File: src/rtl/ddr_ex_pkg.sv
// Shared definitions for the DDR example LFSR pattern generator/checker:
// LFSR step, seed fix-up and checker state encoding.
package ddr_ex_pkg;

  localparam logic [7:0] DEF_POLY = 8'h1D;

  typedef enum logic [1:0] {
    CHK_IDLE = 2'd0,
    CHK_HUNT = 2'd1,
    CHK_LOCK = 2'd2
  } chk_state_e;

  // Galois-style shift: drop bit 7, fold it back in through the tap mask.
  function automatic logic [7:0] lfsr_step(input logic [7:0] d, input logic [7:0] poly);
    return {d[6:0], 1'b0} ^ (d[7] ? poly : 8'h00);
  endfunction

  // An all-zero seed would lock the LFSR at zero forever.
  function automatic logic [7:0] seed_fix(input logic [7:0] s);
    return (s == 8'h00) ? 8'h01 : s;
  endfunction

endpackage

File: src/rtl/ddr_ex_lfsr_lane.sv
// One 8-bit generator lane: seed when disabled, else load, else step unless paused.
import ddr_ex_pkg::*;

module ddr_ex_lfsr_lane #(
  parameter logic [7:0] SEED = 8'h01,
  parameter logic [7:0] POLY = DEF_POLY
) (
  input  logic       clk,
  input  logic       reset,
  input  logic       enable,
  input  logic       load,
  input  logic       pause,
  input  logic [7:0] ldata,
  output logic [7:0] q
);

  // A loaded zero is kept as-is; only seeds are fixed up.
  always_ff @(posedge clk) begin
    if (reset || !enable) begin
      q <= SEED;
    end else if (load) begin
      q <= ldata;
    end else if (!pause) begin
      q <= lfsr_step(q, POLY);
    end
  end

endmodule

File: config.mk
export PLATFORM = ihp-sg13g2
export DESIGN_NAME = ddr_ex_lfsr_lane
export DESIGN_NICKNAME = d
export VERILOG_FILES = /design/src/rtl/ddr_ex_pkg.sv /design/src/rtl/ddr_ex_lfsr_lane.sv
export SDC_FILE = /design/constraint.sdc
export NUM_CORES = 1
export LEC_CHECK = 0
export BUFFER_PORTS_ARGS = -buffer_cell sg13g2_buf_4
export CAP_MARGIN = 0
export CORE_AREA = 24 24 87 90
export CTS_BUF_LIST = sg13g2_buf_4 sg13g2_buf_8 sg13g2_buf_16
export DETAILED_ROUTE_END_ITERATION = 12
export DIE_AREA = 0 0 111 114
export GPL_ROUTABILITY_DRIVEN = 0
export SYNTH_ARGS = -nofsm -noshare
export SYNTH_HDL_FRONTEND = slang
export SYNTH_SLANG_ARGS = --single-unit
File: constraint.sdc
create_clock -name clk -period 2.1 [get_ports clk]
set_clock_uncertainty 0.2 [all_clocks]
set_input_delay 0.21 -clock clk [delete_from_list [all_inputs] [get_ports clk]]
set_output_delay 0.21 -clock clk [all_outputs]
set_load 0.02 [all_outputs]
==> results of run 1 <==
## worst max path at each step
stage,cells past startpoint,startpoint,end
floorplan,3,q[7]$_SDFFE_PP0P_,q[2]$_SDFFE_PP0P_
global placement,5,pause,q[0]$_SDFFE_PP1P_
detailed placement,5,pause,q[0]$_SDFFE_PP1P_
CTS,1,q[7]$_SDFFE_PP0P_,q[7]
global route,5,pause,q[4]$_SDFFE_PP0P_
finish,1,q[7]$_SDFFE_PP0P_,q[7]
## placed cells by master (no fill, tap or decap)
cell and n:
a221oi_1 3, and2_1 3, buf_1 3, buf_4 23, dfrbpq_1 8, mux2_1 1, mux2_2 4, nand2_1 1
nand2b_1 2, nor2_1 7, nor2_2 1, nor2b_1 8, nor3_1 4, o21ai_1 1, tiehi 8, xnor2_1 3
## layer usage
metal   vias up  global-route usage  share of wire  wire, um
Metal1      227                   -              -         -
Metal4        0                   0              0         0
Metal5        -                   0              0         0
Metal2      169              0.0524           0.46       872
Metal3        0              0.0443           0.54      1030
## cell type report
cell class / count / area, um2
fill: 261 / 2580
tie: 8 / 58.1
multi-input combinational: 38 / 417
sequential: 8 / 392
clock buffer: 3 / 43.5
timing repair buffer: 23 / 312
## Yosys cell counts
master / count
dfrbpq_1: 8
nor2b_1: 8
nor2_1: 7
mux2_2: 4
nor3_1: 4
a221oi_1: 3
and2_1: 3
xnor2_1: 3
nand2b_1: 2
buf_16: 1
buf_4: 1
mux2_1: 1
nand2_1: 1
nor2_2: 1
o21ai_1: 1
tiehi: 1
## cells by family after synthesis
group                  count (synthesis)  share of synthesized area
flip-flops                             8                      0.447
AND/OR/NAND/NOR                       26                      0.255
multiplexers                           5                      0.112
AO/OA/AOI/OAI                          4                     0.0600
other                                  1                    0.00828
XOR/XNOR                               3                     0.0497
buffers and inverters                  2                     0.0683
## report_power, final
| part | switching (mW) | internal, mW |
|---|---|---|
| combinational | 0.0213 | 0.0328 |
| clock | 0.0356 | 0.0522 |
| sequential | 0.00423 | 0.212 |
| total | 0.0612 | 0.297 |
## per-stage QoR
step	setup WS, ns	hold WS (ns)	cells	power [mW]
global placement	0.976	0.199	77	0.273
floorplan	1.16	0.126	56	0.250
global route	1.05	0.0251	80	0.376
CTS	1.10	0.0214	80	0.363
finish	1.11	0.0261	80	0.359
detailed placement	0.941	0.198	77	0.273
==> impl_results.md, run 1 <==
- Run status: completed
- RSZ-0062 raised after global routing: false
- Yosys warnings: 1
- Cells along the critical path: buf_4
- Endpoint class of the critical path: output port
- Core Region: approximately 3800 um2
- Final #Nets: 95
- DRC viols: 0
- Largest net degree at the start of global routing: 9
- Max-fanout violation count: 0
- HP Class: input port to flip-flop
- Synthesized netlist cell count: slightly below 50
- Worst hold endpoint: q[1]$_SDFFE_PP0P_
- Height of the die: between 100 and 150 um
- Vias: around 400
- Worst-Margin Slew: between 0.15 and 0.2 ns
- Mean post-synth cell area: between 15 and 20 um2
- Top delay family on crit path: flip-flops
- CTS Buf Count: 3
- Slowest cell on crit path: dfrbpq_1
- Cell Area, Placed: around 1200 um2
- Final hold vios: 0
- Largest stage delay, worst path: about 0.27 ns
- Post-Syn Area: just under 900 um2
- CTS tree: done
- Leakage power: between 150 and 200 nW
- Buffers on Ports: 20
- Hold buffer count at cts: 0
- # rows: 16
- Post-synth top area share: 0.447
- Reg2Reg Capture Point: q[2]$_SDFFE_PP0P_
- Clk sinks: 8
- 1st-iter DRT viols: 32
- Biggest regs: q x8
- Share of layout cells above drive strength 1: 0.350
- Overall Global Routing Usage: 0.0240
- Cells on worst reg2reg path: 3
- Area contributors post-synth: dfrbpq_1 (45%), mux2_2 (9.1%), nor2b_1 (8.3%)
- Antenna violations before repair: 0
- Area Growth Syn to Fin: 39.5%
- Mean number of vias per cell: about 5
- Worst-skew pair later-pin latency: about 0.16 ns
- Ant diodes: 0
- Final setup violation count: 0
- R2R setup slack: approximately 1.2 ns
- Crit start category: flip-flop
- Worst Path Max Fanout: 6
- Tap cells: 0
- Largest Register: q
- Seq/Total Area, Yosys: 0.447
- Max-slew violations: 0
- Fmax: 1.01 GHz
- WP data required: 1.69 ns
- Final period utilization: 0.473
- CTS resizes: 0
- Unique cell type count in the Yosys netlist: 16
- CTS clk-pin slew, worst paths: about 0.04 ns
- Post-DP HPWL: between 1.5 and 2 mm
- Final Util: 0.322
- HP Start: ldata[1]
- H-tree depth: 1
- First-pass GRT wire length: around 3.1 mm
- Post-layout min period: 0.994 ns
- CP arrival: around 0.58 ns
- Die X: 111 um
- Max clock buf depth: 2
- DRT Wirelength: between 1.5 and 2 mm
- Fin area: approximately 1200 um2
- Max transition margin: 0.922
- Clk root buf: buf_4
- Number of global-route vias before repair: around 480
- Max reg flops: 8
- Buffers & Inverters on Critical Path: 1
- # Max-Cap Violations: 0
- Synth area leader: dfrbpq_1
- Postcts setup bufs: 0
- Critical path class: flip-flop to output port
- DRT Pass-1 Iters: 3
- Initial core utilization: 0.230
- Die Area: 12700 um2
- Hold Path Depth: 3
- Worst VDD drop: ~5200 uV
- Drt wl/cell: between 20 and 25 um
- TNS Setup: 0 ns
- Post-synthesis sequential element count: 8
- Post-DRT Antenna Nets: 0
- Total gr overflow: 0
- Top-level I/O count: 21
- Worst r2r src: q[7]$_SDFFE_PP0P_
- Pwr dens: 293 nW/um2
No activity file was read; power rests on OpenSTA's default activity.
==> inputs of run 2 (changes only) <==
==> constraint.sdc (replaced) <==
create_clock -name clk -period 0.9 [get_ports clk]
set_clock_uncertainty 0.2 [all_clocks]
set_input_delay 0.09 -clock clk [delete_from_list [all_inputs] [get_ports clk]]
set_output_delay 0.09 -clock clk [all_outputs]
set_load 0.02 [all_outputs]
==> run 2 against run 1 <==
  * The flow now finishes with violations (negative hold slack)
  * First-iteration DRC count is 9.4% lower
  * Die area is the same
  * Sequential power is 130% higher
  * Hold slack got worse by 0.082 ns
  * Total power increased by 140%
  * Sequential share of layout area is 2.2 points lower
  * Cell count grew 8.8%
  * Register-to-register slack got worse by 1.1 ns
  * Flip-flop and latch count unchanged
  * Global-route usage decreased by 0.11 points
  * Via count grew 2.3%
  * Critical path type is now flip-flop to flip-flop
==> impl_results.md, run 2 (synthesis gave the netlist of run 1 again) <==
- Run status: finished with violations
- Violated checks: negative hold slack
- TNS Setup: 0 ns (unchanged)
- Hold_ws: -0.0554 ns (-0.0815 ns)
- Core Region: 3800 um2 (unchanged)
- Clk sinks: 8 (unchanged)
- Total gr overflow: 0 (unchanged)
- CTS tree: done
- Worst r2r src: q[7]$_SDFFE_PP0P_
- Cells along the critical path: buf_1 > mux2_1 > o21ai_1 > nand2_1
- Final setup violation count: 0 (unchanged)
- Mean number of vias per cell: 4.66 (-6.0%)
- Overall Global Routing Usage: 0.0229 (-0.00107)
- Cells on worst reg2reg path: 4 (+1)
- Crit start category: flip-flop
- Max clock buf depth: 2 (unchanged)
- Drt wl/cell: 22.2 um (-6.4%)
- Pwr dens: 648 nW/um2 (+120%)
- Dpl cells: 78 (+1.3%)
- Die Area: 12700 um2 (unchanged)
- Max-fanout violation count: 0 (unchanged)
- Final Non-Filler Cells: 87 (+8.8%)
- H-tree depth: 1 (unchanged)
- DRC viols: 0 (unchanged)
- Worst-Margin Slew: 0.187 ns (-0.00915 ns)
- Post-DP HPWL: 1.60 mm (+0.31%)
- Height of the die: 114 um (unchanged)
- Most common cell after layout, fill and taps aside: buf_4
- # rows: 16 (unchanged)
- Max transition margin: 0.925 (+0.00365)
- Worst-skew pair later-pin latency: 0.16 ns (about the same)
- CP Launch Point: q[7]$_SDFFE_PP0P_
- Hold Path Depth: 3 (unchanged)
- Final #Nets: 101 (+6.3%)
- Fillers: 270 (+3.4%)
- Worst VDD drop: 4110 uV (-21%)
- Fmax: 1.13 GHz
- Top-level I/O count: 21 (unchanged)
- Buffers on Ports: 20 (unchanged)
- Initial core utilization: 0.230 (unchanged)
- Biggest regs: q x8
- Number of global-route vias before repair: 424 (-11%)
- Antenna violations before repair: 0 (unchanged)
- Post-layout min period: about 0.9 ns
- DRT Pass-1 Iters: 3 (unchanged)
- Post-DRT Antenna Nets: 0 (unchanged)
- Max-slew violations: 0 (unchanged)
- Clk root buf: buf_4
- Largest net degree at the start of global routing: 9 (unchanged)
- Ant diodes: 0 (unchanged)
- Worst Path Max Fanout: 5 (-1)
- Vias: 405 (+2.3%)
- Critical path class: flip-flop to flip-flop
- Buffers & Inverters on Critical Path: 1 (unchanged)
- Largest Register: q
- Max reg flops: 8 (unchanged)
- HP Class: input port to flip-flop
- # Max-Cap Violations: 0 (unchanged)
- 1st-iter DRT viols: 29 (-9.4%)
- HP Start: enable
- Tap cells: 0 (unchanged)
- CP arrival: 0.73 ns (+0.15 ns)
- Endpoint class of the critical path: flip-flop
- CTS clk-pin slew, worst paths: 0.04 ns (about the same)
- Final hold vios: 8 (+8)
- WP data required: 0.74 ns (-0.95 ns)
- CTS Buf Count: 3 (unchanged)
- Slowest cell on crit path: dfrbpq_2
- Leakage power: 160 nW (-4.8%)
- Top delay family on crit path: flip-flops
- First-pass GRT wire length: 2.92 mm (-6.0%)
- Largest stage delay, worst path: 0.21 ns (-0.06 ns)
- Die X: 111 um (unchanged)
- CP Depth: 4 (+3)
- Hold buffer count at cts: 4 (+4)
- DRT Wirelength: 1.93 mm (+1.8%)
- Final period utilization: 0.985
- Commonest non-fill, non-tap cells in the layout: buf_4 (23), nor2b_1 (8), tiehi (8), nor2_1 (7), dfrbpq_1 (5)
- RSZ-0062 raised after global routing: true
- Area Growth Syn to Fin: 51.8%
- Share of layout cells above drive strength 1: 0.368 (+0.0178)
-- run 2: area by class of cell --
| class | count | area [um2] | share of cell area |
|---|---|---|---|
| clock buffers | 3 | 43.5 | 0.0327 |
| clock inverters | 1 | 5.44 | 0.00409 |
| multi-input cells | 38 | 417 | 0.314 |
| flip-flops and latches | 8 | 397 | 0.299 |
| tie cells | 8 | 58.1 | 0.0437 |
| repair buffers | 29 | 408 | 0.307 |
-- run 2: worst register-to-register path: cells and delay by family, from the launching register on --
kind	cells	stage delay, ns
DFF	1	0.21
buffers and inverters	1	0.09
AOI/OAI and AO/OA	1	0.09
and+or+nand+nor	1	0.06
muxes	1	0.12
-- run 2: layer usage --
| metal | GRT usage | wire length [um] | vias up |
|---|---|---|---|
| Metal3 | 0.0375 | 944 | 4 |
| Metal5 | 0 | 0 | - |
| Metal1 | - | - | 242 |
| Metal2 | 0.0567 | 961 | 159 |
| Metal4 | 0 | 25 | 0 |
-- run 2: path summary, 6_finish.rpt --
check / slack (ns) / to
worst max-delay path: 0.01 / q[0]$_SDFFE_PP1P_
worst min-delay path: -0.06 / q[7]$_SDFFE_PP0P_
worst max register to register: 0.01 / q[0]$_SDFFE_PP1P_
worst min register to register: 0.23 / q[2]$_SDFFE_PP0P_
-- run 2: per-stage QoR --
stage / power (mW) / cell area [um2] / setup slack [ns] / util / hold WS [ns]
after floorplan: 0.585 / 929 / 0.0145 / - / 0.00615
after global placement: 0.642 / 1200 / 0.0315 / 0.317 / 0.0796
after detailed placement: 0.644 / 1200 / 0.0178 / 0.317 / 0.0787
after CTS: 0.871 / 1320 / 0.00411 / 0.347 / -0.0578
after global routing: 0.903 / 1330 / -0.0579 / 0.350 / -0.0491
final: 0.862 / 1330 / 0.0137 / 0.350 / -0.0554
-- run 2: report_power, final --
part,switching (mW),internal [mW],total (mW)
sequential,0.00907,0.497,0.507
combinational,0.0536,0.0909,0.144
clock,0.0857,0.125,0.211
-- run 2: timing repair --
action,in CTS,in global routing
setup buffers,0,1
hold endpoints to repair,8,7
resized for setup,0,2
setup endpoints to repair,0,3
